--- src/rtl/pipe_hazard_ctrl_pkg.sv ---
// pipe_ctrl_pkg: shared state encoding and constants for the pipeline hazard controller
package pipe_ctrl_pkg;
  typedef enum logic [1:0] {RUN = 2'd0, LSTALL = 2'd1, FREEZE = 2'd2} state_t;
  localparam int REG_ZERO = 0;
  localparam int DEF_CNT_W = 16;
endpackage

--- src/rtl/pipe_hazard_ctrl_if.sv ---
// pipe_hazard_ctrl_if: pipeline status inputs and hold/flush/bubble controls of the hazard controller
interface pipe_hazard_ctrl_if import pipe_ctrl_pkg::*; #(
  parameter int REG_AW = 5,
  parameter int CNT_W = DEF_CNT_W
);
  logic id_valid;
  logic [REG_AW-1:0] id_rs;
  logic [REG_AW-1:0] id_rt;
  logic id_uses_rs;
  logic id_uses_rt;
  logic id_jump;
  logic ex_valid;
  logic [REG_AW-1:0] ex_rd;
  logic ex_mem_read;
  logic branch_taken;
  logic mem_busy;
  logic hazard;
  logic ifid_hold;
  logic ifid_flush;
  logic idex_bubble;
  logic idex_hold;
  logic exmem_hold;
  logic [CNT_W-1:0] stall_cycles;
  logic [CNT_W-1:0] flush_count;
  modport master (
    output id_valid, id_rs, id_rt, id_uses_rs, id_uses_rt, id_jump,
    output ex_valid, ex_rd, ex_mem_read, branch_taken, mem_busy,
    input hazard, ifid_hold, ifid_flush, idex_bubble, idex_hold, exmem_hold,
    input stall_cycles, flush_count
  );
  modport slave (
    input id_valid, id_rs, id_rt, id_uses_rs, id_uses_rt, id_jump,
    input ex_valid, ex_rd, ex_mem_read, branch_taken, mem_busy,
    output hazard, ifid_hold, ifid_flush, idex_bubble, idex_hold, exmem_hold,
    output stall_cycles, flush_count
  );
endinterface

--- src/rtl/pipe_hazard_ctrl_raw_detect.sv ---
// raw_detect: combinational load-use RAW comparator between the ID sources and the EX load destination
module raw_detect import pipe_ctrl_pkg::*; #(
  parameter int REG_AW = 5
) (
  input  logic              id_valid,
  input  logic [REG_AW-1:0] id_rs,
  input  logic [REG_AW-1:0] id_rt,
  input  logic              id_uses_rs,
  input  logic              id_uses_rt,
  input  logic              ex_valid,
  input  logic [REG_AW-1:0] ex_rd,
  input  logic              ex_mem_read,
  output logic              lu
);
  assign lu = ex_valid & ex_mem_read & (ex_rd != REG_AW'(REG_ZERO)) & id_valid &
              ((id_uses_rs & (id_rs == ex_rd)) | (id_uses_rt & (id_rt == ex_rd)));
endmodule

--- src/rtl/pipe_hazard_ctrl.sv ---
// pipe_hazard_ctrl: load-use / branch / jump / memory-wait sequencing with saturating perf counters
module pipe_hazard_ctrl import pipe_ctrl_pkg::*; #(
  parameter int REG_AW = 5,
  parameter int LOAD_LAT = 1,
  parameter int CNT_W = DEF_CNT_W
) (
  input logic clk,
  input logic rst,
  pipe_hazard_ctrl_if.slave bus
);
  state_t state, state_nx, ret_state, ret_nx, eff;
  logic [3:0] cnt, cnt_nx;
  logic lu, frz, br, ls, jp, haz, fl;
  logic [CNT_W-1:0] stall_q, flush_q;
  raw_detect #(.REG_AW(REG_AW)) u_raw (
    .id_valid(bus.id_valid), .id_rs(bus.id_rs), .id_rt(bus.id_rt),
    .id_uses_rs(bus.id_uses_rs), .id_uses_rt(bus.id_uses_rt),
    .ex_valid(bus.ex_valid), .ex_rd(bus.ex_rd), .ex_mem_read(bus.ex_mem_read), .lu(lu)
  );
  // a freeze is transparent: once released, the cycle behaves as the saved state
  assign eff = state == FREEZE ? ret_state : state;
  always_comb begin
    state_nx = eff;
    ret_nx = ret_state;
    cnt_nx = cnt;
    frz = 1'b0;
    br = 1'b0;
    ls = 1'b0;
    jp = 1'b0;
    if (bus.mem_busy) begin
      frz = 1'b1;
      state_nx = FREEZE;
      ret_nx = eff;
    end else if (bus.branch_taken) begin
      br = 1'b1;
      state_nx = RUN;
      cnt_nx = '0;
    end else if (eff == LSTALL) begin
      ls = 1'b1;
      cnt_nx = cnt - 4'd1;
      state_nx = cnt == 4'd1 ? RUN : LSTALL;
    end else if (lu) begin
      ls = 1'b1;
      cnt_nx = 4'(LOAD_LAT - 1);
      state_nx = LOAD_LAT > 1 ? LSTALL : RUN;
    end else begin
      jp = bus.id_jump;
    end
  end
  assign haz = rst & (frz | ls);
  assign fl = rst & (br | jp);
  assign bus.hazard = haz;
  assign bus.ifid_hold = haz;
  assign bus.ifid_flush = fl;
  assign bus.idex_bubble = rst & (br | ls);
  assign bus.idex_hold = rst & frz;
  assign bus.exmem_hold = rst & frz;
  assign bus.stall_cycles = stall_q;
  assign bus.flush_count = flush_q;
  always_ff @(posedge clk) begin
    if (!rst) begin
      state <= RUN;
      ret_state <= RUN;
      cnt <= '0;
      stall_q <= '0;
      flush_q <= '0;
    end else begin
      state <= state_nx;
      ret_state <= ret_nx;
      cnt <= cnt_nx;
      stall_q <= (haz && !(&stall_q)) ? stall_q + CNT_W'(1) : stall_q;
      flush_q <= (fl && !(&flush_q)) ? flush_q + CNT_W'(1) : flush_q;
    end
  end
endmodule

--- src/flat_wrapper.sv ---
// flat-port wrapper written by rule: the top's interface ports become plain ports
module pipe_hazard_ctrl_flat import pipe_ctrl_pkg::*;
#(
  parameter int REG_AW = 5,
  parameter int LOAD_LAT = 1,
  parameter int CNT_W = DEF_CNT_W
)
  (clk, rst, bus_id_valid, bus_id_rs, bus_id_rt, bus_id_uses_rs, bus_id_uses_rt, bus_id_jump, bus_ex_valid, bus_ex_rd, bus_ex_mem_read, bus_branch_taken, bus_mem_busy, bus_hazard, bus_ifid_hold, bus_ifid_flush, bus_idex_bubble, bus_idex_hold, bus_exmem_hold, bus_stall_cycles, bus_flush_count);
  pipe_hazard_ctrl_if #(.REG_AW(REG_AW), .CNT_W(CNT_W)) bus_i ();
  input logic clk;
  input logic rst;
  input wire logic [$bits(bus_i.id_valid)-1:0] bus_id_valid;
  input wire logic [$bits(bus_i.id_rs)-1:0] bus_id_rs;
  input wire logic [$bits(bus_i.id_rt)-1:0] bus_id_rt;
  input wire logic [$bits(bus_i.id_uses_rs)-1:0] bus_id_uses_rs;
  input wire logic [$bits(bus_i.id_uses_rt)-1:0] bus_id_uses_rt;
  input wire logic [$bits(bus_i.id_jump)-1:0] bus_id_jump;
  input wire logic [$bits(bus_i.ex_valid)-1:0] bus_ex_valid;
  input wire logic [$bits(bus_i.ex_rd)-1:0] bus_ex_rd;
  input wire logic [$bits(bus_i.ex_mem_read)-1:0] bus_ex_mem_read;
  input wire logic [$bits(bus_i.branch_taken)-1:0] bus_branch_taken;
  input wire logic [$bits(bus_i.mem_busy)-1:0] bus_mem_busy;
  output wire logic [$bits(bus_i.hazard)-1:0] bus_hazard;
  output wire logic [$bits(bus_i.ifid_hold)-1:0] bus_ifid_hold;
  output wire logic [$bits(bus_i.ifid_flush)-1:0] bus_ifid_flush;
  output wire logic [$bits(bus_i.idex_bubble)-1:0] bus_idex_bubble;
  output wire logic [$bits(bus_i.idex_hold)-1:0] bus_idex_hold;
  output wire logic [$bits(bus_i.exmem_hold)-1:0] bus_exmem_hold;
  output wire logic [$bits(bus_i.stall_cycles)-1:0] bus_stall_cycles;
  output wire logic [$bits(bus_i.flush_count)-1:0] bus_flush_count;
  assign bus_i.id_valid = bus_id_valid;
  assign bus_i.id_rs = bus_id_rs;
  assign bus_i.id_rt = bus_id_rt;
  assign bus_i.id_uses_rs = bus_id_uses_rs;
  assign bus_i.id_uses_rt = bus_id_uses_rt;
  assign bus_i.id_jump = bus_id_jump;
  assign bus_i.ex_valid = bus_ex_valid;
  assign bus_i.ex_rd = bus_ex_rd;
  assign bus_i.ex_mem_read = bus_ex_mem_read;
  assign bus_i.branch_taken = bus_branch_taken;
  assign bus_i.mem_busy = bus_mem_busy;
  assign bus_hazard = bus_i.hazard;
  assign bus_ifid_hold = bus_i.ifid_hold;
  assign bus_ifid_flush = bus_i.ifid_flush;
  assign bus_idex_bubble = bus_i.idex_bubble;
  assign bus_idex_hold = bus_i.idex_hold;
  assign bus_exmem_hold = bus_i.exmem_hold;
  assign bus_stall_cycles = bus_i.stall_cycles;
  assign bus_flush_count = bus_i.flush_count;
  pipe_hazard_ctrl #(.REG_AW(REG_AW), .LOAD_LAT(LOAD_LAT), .CNT_W(CNT_W)) u_core (.clk(clk), .rst(rst), .bus(bus_i));
endmodule
--- config.mk ---
export PLATFORM = ihp-sg13g2
export DESIGN_NAME = pipe_hazard_ctrl_flat
export DESIGN_NICKNAME = d
export VERILOG_FILES = /design/src/rtl/pipe_hazard_ctrl_pkg.sv /design/src/rtl/pipe_hazard_ctrl_if.sv /design/src/rtl/pipe_hazard_ctrl_raw_detect.sv /design/src/rtl/pipe_hazard_ctrl.sv /design/src/flat_wrapper.sv
export SDC_FILE = /design/constraint.sdc
export NUM_CORES = 1
export LEC_CHECK = 0
export BUFFER_PORTS_ARGS = -buffer_cell sg13g2_buf_4
export CAP_MARGIN = 10
export CORE_MARGIN = 20
export CORE_UTILIZATION = 34
export DETAILED_ROUTE_END_ITERATION = 6
export PLACE_DENSITY = 0.59
export REMOVE_ABC_BUFFERS = 1
export SLEW_MARGIN = 20
export SYNTH_ARGS = -nofsm -noshare
export SYNTH_HDL_FRONTEND = slang
export SYNTH_SLANG_ARGS = --single-unit
--- constraint.sdc ---
create_clock -name clk -period 2.32 [get_ports clk]
set_input_delay 0.464 -clock clk [delete_from_list [all_inputs] [get_ports clk]]
set_output_delay 0.464 -clock clk [all_outputs]
set_load 0.01 [all_outputs]
==> results of run 1 <==
registers in the layout (all words and copies together), names as in the netlist:
register	count
u_core.state	2
u_core.bus.flush_count	16
u_core.bus.stall_cycles	16
u_core.cnt	4
u_core.ret_state	2
metal layers:
metal	share of wire, %	GRT usage (%)	vias to the layer above
Metal5	0	0	-
Metal4	0.71	0	0
Metal3	44	8.72	23
Metal2	56	12.9	1060
Metal1	-	-	1282
power by group through the flow:
stage               sequential (mW)  combinational, mW  clock, mW
global route                  0.951              0.130      0.334
detailed placement            0.963              0.118          0
CTS                           0.951              0.119      0.315
global placement              0.963              0.118          0
finish                        0.951              0.118      0.299
floorplan                     0.962             0.0553          0
worst register-to-register path, stage delays in order (launching register included):
cell,delay [ns]
dfrbpq_1,0.23
nor2_1,0.13
a21o_1,0.20
a21oi_1,0.10
o21ai_1,0.13
buf_1,0.19
buf_1,0.18
and3_1,0.16
mux2_1,0.15
worst max-delay path by stage:
stage	startpoint	end	slack, ns	cells after the start
2_1_floorplan	bus_ex_rd[4]	u_core.bus.stall_cycles[1]	0.12	6
3_3_place_gp	rst	u_core.bus.stall_cycles[1]	0.34	9
3_5_place_dp	bus_ex_rd[3]	u_core.bus.stall_cycles[1]	0.32	9
4_1_cts	bus_ex_rd[3]	bus_ifid_flush	0.39	8
5_1_grt	bus_ex_rd[3]	bus_ifid_flush	0.29	8
6_report	bus_ex_rd[3]	bus_ifid_flush	0.39	8
cells by family (layout without fill, tap and decap cells):
| kind of cell | count (synthesis) | in the layout | share of synthesized area, % |
|---|---|---|---|
| AOI/OAI and AO/OA | 74 | 74 | 16.4 |
| xor gates and xnor gates | 11 | 11 | 3.52 |
| buffers and inverters | 35 | 108 | 5.96 |
| DFF | 40 | 40 | 43.2 |
| muxes | 6 | 6 | 2.40 |
| other | 1 | 40 | 0.160 |
| and+or+nand+nor | 135 | 135 | 28.4 |
cell usage after synthesis (all sizes together), types with 4 or more instances:
master and instances:
dfrbpq 40, o21ai 30, a21oi 25, nand2 24, nor2 24, inv 20, buf 15, nand3 15
nand4 14, a21o 12, and2 10, or3 8, xor2 8, nor3 7, and3 6, mux2 6
nor2b 6, and4 5, or2 5, a22oi 4
layout make-up:
class	instances	area share, %
multi-input combinational	226	39.6
sequential	40	33.7
timing repair buffer	79	17.6
tie	40	4.99
clock buffer	9	2.24
inverter	20	1.96
metrics by stage:
step | hold slack, ns | area, µm²
final | 0.306 | 5820
after floorplan | 0.277 | 4670
after CTS | 0.312 | 5820
after global placement | 0.297 | 5690
after detailed placement | 0.297 | 5690
after global routing | 0.340 | 5820
==> results.sh, run 1 <==
export IMPL_fillCellCount=778
export IMPL_regToRegEndpoint="u_core.bus.stall_cycles[1]"
export IMPL_row_count=29
export IMPL_routed_via_density=5.71
export IMPL_cp_max_fo=8
export IMPL_synth_largest_area_cell="dfrbpq_1"
export IMPL_tightest_slew_ns=0.274
export IMPL_period_share_pct=83.0
export IMPL_ios=63
export IMPL_ir_worst_vdd_uv=2110
export IMPL_cts_buffers_inserted=9
export IMPL_min_to="u_core.ret_state[1]"
export IMPL_required_ns=1.86
export IMPL_clock_skew_ns=0.00306
export IMPL_status="completed"
export IMPL_rsz0062_at_grt="false"
export IMPL_path_clk_slew_ns=0.04
export IMPL_path_class="input pin to primary output"
export IMPL_n_antenna_cell=0
export IMPL_detail_route_antenna_nets=0
export IMPL_cp_slowest_cell="a21oi_2"
export IMPL_die_area_um2=24200
export IMPL_avgSynthCellArea_um2=15.0
export IMPL_cts_sinks=40
export IMPL_netlist_top_cells_area="dfrbpq_1 (43%), o21ai_1 (6.0%), a21oi_1 (4.8%)"
export IMPL_dp_hpwl_mm=7.49
export IMPL_routabilityCongestion=0.511
export IMPL_hp_start="u_core.ret_state[1]"
export IMPL_io_buffers=62
export IMPL_wl_metal2_mm=5.16
export IMPL_dp_cells=405
export IMPL_grt_start_max_net_pins=9
export IMPL_synth_seq_cells=40
export IMPL_postCtsHoldBufs=0
export IMPL_synthCells=302
export IMPL_clock_latency_ns=0.22
export IMPL_via_count=2365
export IMPL_htree_levels=3
export IMPL_power_share_switching_pct=16.5
export IMPL_timing_critical_path_mode_cell="buf_4"
export IMPL_fp_dieW_um=156
export IMPL_fin_crit_ns=1.93
export IMPL_relSlewSlack_pct=89.1
export IMPL_slew_viol_final=0
export IMPL_final_util_pct=46.1
export IMPL_grt_overflow=0
export IMPL_dp_slack_ns=0.324
export IMPL_drive_above_1_share_pct=19.1
export IMPL_finalSetupViolations=0
export IMPL_path_cells="buf_4, xor2_1, nor4_1, a22oi_1, buf_1, a21oi_2, inv_4, buf_4"
export IMPL_seq_power_share_pct=69.5
export IMPL_tritoncts="done"
export IMPL_yosysSeqAreaShare_pct=43.2
export IMPL_reg2reg_depth=8
export IMPL_cts_resized=0
export IMPL_taps=0
export IMPL_start_util_pct=35.9
export IMPL_grt_pass1_wl_mm=14.8
export IMPL_synth_top_area_share_pct=43.2
export IMPL_cts_root_buf="buf_4"
export IMPL_syn_area_um2=4540
export IMPL_holdPathStages=2
export IMPL_hp_class="flip-flop to flip-flop"
export IMPL_p_sw_mw=0.226
export IMPL_finalPower_mw=1.37
export IMPL_leakage_nw=453
export IMPL_post_drt_wl_per_cell_um=22.4
export IMPL_synth_ff_type="dfrbpq_1"
export IMPL_regToRegSetupSlack_ns=0.74
export IMPL_track_usage_pct=5.29
export IMPL_layout_area_overhead_vs_synth_pct=28.2
export IMPL_drc=0
export IMPL_final_cell_mix="buf_4 (71), dfrbpq_1 (40), tiehi (40), o21ai_1 (30)"
export IMPL_cp_arrival_ns=1.46
export IMPL_cap_violations=0
export IMPL_critPathLaunchType="input pin"
export IMPL_r2r_start="u_core.state[0]"
export IMPL_yosysWarningCount=1
export IMPL_setup_slack_ns=0.394
export IMPL_critPathCaptureType="primary output"
export IMPL_antenna_found_initial=0
export IMPL_mostFrequentLayoutCell="buf_4"
export IMPL_fin_setup_tns_ns=0
export IMPL_p_int_mw=1.14
export IMPL_clockBufferDepth=2
export IMPL_route_metal3_wl_mm=4.03
export IMPL_drt_iter0_drc=131
export IMPL_drt_total_wl_mm=9.26
export IMPL_synth_distinct_cells=36
export IMPL_clockPowerShare_pct=21.9
export IMPL_grt_pass1_vias=2408
export IMPL_final_cells=414
export IMPL_max_freq_ghz=0.519
export IMPL_cpLargestDelayFamily="buffers and inverters"
export IMPL_combPwrFrac_pct=8.6
export IMPL_core_area_um2=12600
export IMPL_postCtsSetupBuffers=0
export IMPL_multi_input_area_um2=2300
export IMPL_final_nets=441
export IMPL_dr_pass1_iters=4
export IMPL_power_density_nw_per_um2=235
export IMPL_hold_viol_final=0
export IMPL_regArea_um2=1960
export IMPL_drv_fanout=0
export IMPL_cpPeakStageDelay_ns=0.20
export IMPL_critPathBufInv=4
export IMPL_die_y_um=156
export IMPL_wl_metal4_um=66
(Power assumes the default switching activity.)
==> inputs of run 2 (changes only) <==
--- a/config.mk
+++ b/config.mk
@@ -10,7 +10,7 @@
 export CORE_MARGIN = 20
 export CORE_UTILIZATION = 34
 export DETAILED_ROUTE_END_ITERATION = 6
-export PLACE_DENSITY = 0.59
+export PLACE_DENSITY = 0.61
 export REMOVE_ABC_BUFFERS = 1
 export SLEW_MARGIN = 20
 export SYNTH_ARGS = -nofsm -noshare
==> constraint.sdc (replaced) <==
create_clock -name clk -period 1.6 [get_ports clk]
set_input_delay 0.32 -clock clk [delete_from_list [all_inputs] [get_ports clk]]
set_output_delay 0.32 -clock clk [all_outputs]
set_load 0.01 [all_outputs]
==> results.sh, run 2 (synthesis gave the netlist of run 1 again) <==
export IMPL_max_freq_ghz=0.629
export IMPL_critPathLaunchType="input pin"
export IMPL_taps=0
export IMPL_via_count=2398
export IMPL_post_route_cell_area_um2=6050
export IMPL_dr_pass1_iters=4
export IMPL_start_util_pct=35.9
export IMPL_final_nets=460
export IMPL_row_count=29
export IMPL_detail_route_antenna_nets=0
export IMPL_routabilityCongestion=0.514
export IMPL_hold_viol_final=0
export IMPL_final_cells=433
export IMPL_clock_skew_ns=0.00633
export IMPL_power_density_nw_per_um2=331
export IMPL_p_sw_mw=0.330
export IMPL_cts_buffers_inserted=9
export IMPL_combPwrFrac_pct=9.8
export IMPL_io_buffers=62
export IMPL_hp_start="rst"
export IMPL_clockPowerShare_pct=21.3
export IMPL_hp_class="input pin to flip-flop"
export IMPL_post_drt_wl_per_cell_um=22.3
export IMPL_slew_viol_final=0
export IMPL_power_share_switching_pct=16.5
export IMPL_cp_arrival_ns=1.27
export IMPL_clock_latency_ns=0.23
export IMPL_dp_hpwl_mm=7.66
export IMPL_wl_metal2_mm=5.69
export IMPL_seq_power_share_pct=68.8
export IMPL_die_area_um2=24200
export IMPL_grt_pass1_wl_mm=14.8
export IMPL_track_usage_pct=5.38
export IMPL_p_int_mw=1.67
export IMPL_regToRegEndpoint="u_core.bus.stall_cycles[0]"
export IMPL_critPathCaptureType="primary output"
export IMPL_n_antenna_cell=0
export IMPL_ir_worst_vdd_uv=3810
export IMPL_status="completed"
export IMPL_drive_above_1_share_pct=19.9
export IMPL_min_to="u_core.ret_state[1]"
export IMPL_rsz0062_at_grt="true"
export IMPL_grt_overflow=0
export IMPL_multi_input_area_um2=2330
export IMPL_required_ns=1.28
export IMPL_grt_pass1_vias=2422
export IMPL_fillCellCount=761
export IMPL_die_y_um=156
export IMPL_post_dp_cell_area_um2=5800
export IMPL_cap_violations=0
export IMPL_htree_levels=3
export IMPL_drv_fanout=0
export IMPL_drc=0
export IMPL_reg2reg_depth=9
export IMPL_relSlewSlack_pct=90.4
export IMPL_drt_iter0_drc=130
export IMPL_period_share_pct=99.4
export IMPL_final_cell_mix="buf_4 (67), dfrbpq_1 (40), tiehi (40), buf_1 (33), o21ai_1 (30)"
export IMPL_path_clk_slew_ns=0.04
export IMPL_mostFrequentLayoutCell="buf_4"
export IMPL_route_metal3_wl_mm=3.88
export IMPL_ios=63
export IMPL_tightest_slew_ns=0.240
export IMPL_routed_via_density=5.54
export IMPL_finalPower_mw=2.00
export IMPL_fp_dieW_um=156
export IMPL_leakage_nw=443
export IMPL_cts_sinks=40
export IMPL_holdPathStages=3
export IMPL_r2r_start="u_core.state[0]"
export IMPL_wl_metal4_um=93
export IMPL_regArea_um2=1960
export IMPL_grt_start_max_net_pins=9
export IMPL_cp_max_fo=3
export IMPL_fin_crit_ns=1.59
export IMPL_regToRegSetupSlack_ns=0.21
export IMPL_finalSetupViolations=0
export IMPL_tritoncts="done"
export IMPL_cts_root_buf="buf_4"
export IMPL_path_class="input pin to primary output"
export IMPL_clockBufferDepth=2
export IMPL_layout_area_overhead_vs_synth_pct=33.3
export IMPL_drt_total_wl_mm=9.66
export IMPL_dp_cells=419
export IMPL_core_area_um2=12600
export IMPL_antenna_found_initial=0
[run 2: critical path, cell delays in order]
cell	delay [ns]
buf_4	0.07
xor2_1	0.11
nor4_2	0.17
a22oi_1	0.12
buf_2	0.11
o21ai_1	0.13
nor2b_2	0.15
buf_8	0.09
[run 2: layout make-up]
| type | instances | share of cell area [%] |
|---|---|---|
| clock buffer | 9 | 2.16 |
| inverter | 20 | 1.89 |
| multi-input combinational | 226 | 38.5 |
| sequential | 40 | 32.4 |
| tie | 40 | 4.80 |
| timing repair buffer | 98 | 20.2 |
[run 2: power groups by stage]
stage               sequential, mW  combinational (mW)  clock, mW
detailed placement            1.39               0.181          0
floorplan                     1.40              0.0802          0
global placement              1.39               0.179          0
finish                        1.38               0.197      0.427
CTS                           1.38               0.184      0.446
global route                  1.38               0.216      0.486
[run 2: stage by stage]
step	setup TNS, ns	worst slack [ns]	utilization [%]	hold slack, ns
floorplan	-6.42	-0.459	-	0.277
global placement	-0.0147	-0.0147	45.9	0.303
detailed placement	-0.109	-0.0230	45.9	0.307
CTS	0	0.00199	47.1	0.266
global route	-0.115	-0.0739	47.9	0.252
finish	0	0.00945	47.9	0.275
[run 2: routing by layer]
metal / share of wire, % / global-route usage [%] / up-vias
Metal1: - / - / 1316
Metal2: 59 / 14.2 / 1053
Metal3: 40 / 8.08 / 29
Metal4: 0.96 / 0 / 0
Metal5: 0 / 0 / -
[run 2: what timing repair did]
item,CTS,global route
endpoints found under the setup margin,3,4
pin swaps,3,5
hold buffers,0,0
setup buffers,1,4
resized for setup,2,8
[run 2: worst max-delay path by stage]
stage	startpoint	cells after the start	slack (ns)	end
after floorplan	bus_ex_rd[4]	6	-0.46	u_core.bus.stall_cycles[1]
after global placement	bus_ex_rd[4]	8	-0.01	bus_idex_bubble
after detailed placement	bus_ex_rd[3]	9	-0.02	u_core.bus.stall_cycles[3]
after CTS	bus_ex_rd[4]	8	0.002	bus_idex_bubble
after global routing	bus_ex_rd[2]	8	-0.07	bus_idex_bubble
final	bus_ex_rd[2]	8	0.009	bus_idex_bubble
==> inputs of run 3 (changes only) <==
--- a/config.mk
+++ b/config.mk
@@ -9,8 +9,9 @@
 export CAP_MARGIN = 10
 export CORE_MARGIN = 20
 export CORE_UTILIZATION = 34
+export CTS_CLUSTER_SIZE = 6
 export DETAILED_ROUTE_END_ITERATION = 6
-export PLACE_DENSITY = 0.61
+export PLACE_DENSITY = 0.59
 export REMOVE_ABC_BUFFERS = 1
 export SLEW_MARGIN = 20
 export SYNTH_ARGS = -nofsm -noshare
==> constraint.sdc (replaced) <==
create_clock -name clk -period 1.9 [get_ports clk]
set_input_delay 0.38 -clock clk [delete_from_list [all_inputs] [get_ports clk]]
set_output_delay 0.38 -clock clk [all_outputs]
set_load 0.01 [all_outputs]
==> results.sh, run 3 (synthesis gave the netlist of run 1 again) <==
export IMPL_post_drt_wl_per_cell_um=22.7
export IMPL_clockBufferDepth=2
export IMPL_multi_input_area_um2=2300
export IMPL_ios=63
export IMPL_drt_total_wl_mm=9.45
export IMPL_required_ns=1.52
export IMPL_critPathBufInv=3
export IMPL_grt_start_max_net_pins=9
export IMPL_power_density_nw_per_um2=287
export IMPL_cts_buffers_inserted=9
export IMPL_critPathCaptureType="primary output"
export IMPL_status="completed"
export IMPL_max_freq_ghz=0.576
export IMPL_cp_max_fo=6
export IMPL_path_cells="buf_4, xor2_1, nor4_1, a22oi_1, buf_1, o21ai_1, nor2b_1, buf_4"
export IMPL_hp_class="flip-flop to flip-flop"
export IMPL_die_area_um2=24200
export IMPL_cts_sinks=40
export IMPL_final_nets=444
export IMPL_track_usage_pct=5.34
export IMPL_rsz0062_at_grt="false"
export IMPL_regArea_um2=1960
export IMPL_fillCellCount=772
export IMPL_cts_resized=0
export IMPL_cpLargestDelayFamily="buffers and inverters"
export IMPL_r2r_start="u_core.state[0]"
export IMPL_drc=0
export IMPL_drv_fanout=0
export IMPL_min_to="u_core.ret_state[1]"
export IMPL_reg2reg_depth=8
export IMPL_via_count=2308
export IMPL_htree_levels=3
export IMPL_final_cell_mix="buf_4 (71), dfrbpq_1 (40), tiehi (40), o21ai_1 (30)"
export IMPL_drive_above_1_share_pct=19.4
export IMPL_leakage_nw=452
export IMPL_detail_route_antenna_nets=0
export IMPL_fp_dieW_um=156
export IMPL_clock_latency_ns=0.22
export IMPL_postCtsHoldBufs=0
export IMPL_io_buffers=62
export IMPL_crit_start="bus_ex_rd[3]"
export IMPL_relSlewSlack_pct=87.1
export IMPL_cp_depth=8
export IMPL_grt_pass1_vias=2373
export IMPL_hp_start="u_core.ret_state[1]"
export IMPL_slew_viol_final=0
export IMPL_path_class="input pin to primary output"
export IMPL_fin_crit_ns=1.74
export IMPL_mostFrequentLayoutCell="buf_4"
export IMPL_tightest_slew_ns=0.324
export IMPL_die_y_um=156
export IMPL_antenna_found_initial=0
export IMPL_clock_skew_ns=0.00198
export IMPL_tritoncts="done"
export IMPL_cp_slowest_cell="nor4_1"
export IMPL_path_clk_slew_ns=0.04
export IMPL_dr_pass1_iters=4
export IMPL_regToRegEndpoint="u_core.bus.stall_cycles[4]"
export IMPL_routed_via_density=5.53
export IMPL_regToRegSetupSlack_ns=0.37
export IMPL_cts_root_buf="buf_4"
export IMPL_start_util_pct=35.9
export IMPL_core_area_um2=12600
export IMPL_n_antenna_cell=0
export IMPL_cpPeakStageDelay_ns=0.17
export IMPL_final_cells=417
export IMPL_ir_worst_vdd_uv=3460
export IMPL_cap_violations=0
export IMPL_grt_overflow=0
export IMPL_row_count=29
export IMPL_hold_viol_final=0
export IMPL_holdPathStages=2
export IMPL_taps=0
export IMPL_critPathLaunchType="input pin"
export IMPL_dp_cells=408
export IMPL_routabilityCongestion=0.512
export IMPL_finalSetupViolations=0
export IMPL_dp_hpwl_mm=7.68
export IMPL_layout_area_overhead_vs_synth_pct=28.8
export IMPL_timing_critical_path_mode_cell="buf_4"
export IMPL_cp_arrival_ns=1.36
export IMPL_hold_ws_ns=0.310
export IMPL_drt_iter0_drc=94
export IMPL_postCtsSetupBuffers=0
export IMPL_grt_pass1_wl_mm=14.9
export IMPL_period_share_pct=91.4
==> run 3: changes by cell type in the layout (fill, tap and decap cells not counted), sizes merged <==
cell	before	now
buf	107	91
==> run 3: metrics by stage <==
stage               cell area [µm²]  setup TNS [ns]  util, %  power, mW  setup WS (ns)
floorplan                      4670           -2.22        -       1.24         -0.219
global placement               5720               0     45.3       1.32         0.0156
detailed placement             5720         -0.0214     45.3       1.33        -0.0214
CTS                            5850               0     46.3       1.69          0.114
global route                   5850               0     46.3       1.73         0.0613
finish                         5850               0     46.3       1.68          0.164
==> run 3: layout make-up <==
type	instances	area share (%)
inverter	20	1.96
tie	40	4.97
timing repair buffer	82	17.9
multi-input combinational	226	39.4
sequential	40	33.5
clock buffer	9	2.23
==> run 3: worst max-delay path by stage <==
stage                                 endpoint  slack, ns
finish                         bus_idex_bubble       0.16
global route                        bus_hazard       0.06
CTS                                 bus_hazard       0.11
detailed placement  u_core.bus.stall_cycles[4]      -0.02
global placement    u_core.bus.stall_cycles[4]       0.02
floorplan           u_core.bus.stall_cycles[1]      -0.22
==> run 3: power by group <==
part           internal [mW]  switching [mW]
sequential              1.15         0.00941
clock                  0.174           0.193
combinational         0.0709          0.0783
total                   1.40           0.280
==> run 3: worst register-to-register path: cells and delay by family (launching register included) <==
| family | cells | stage delay, ns |
|---|---|---|
| AOI/OAI and AO/OA | 4 | 0.55 |
| buffers and inverters | 2 | 0.39 |
| and+or+nand+nor | 2 | 0.24 |
| DFF | 1 | 0.23 |
==> run 3: per-layer routing <==
| metal | wire, µm | GRT usage (%) | up-vias |
|---|---|---|---|
| Metal2 | 5390 | 13.7 | 1003 |
| Metal3 | 3970 | 8.27 | 15 |
| Metal5 | 0 | 0 | - |
| Metal1 | - | - | 1290 |
| Metal4 | 93 | 0 | 0 |
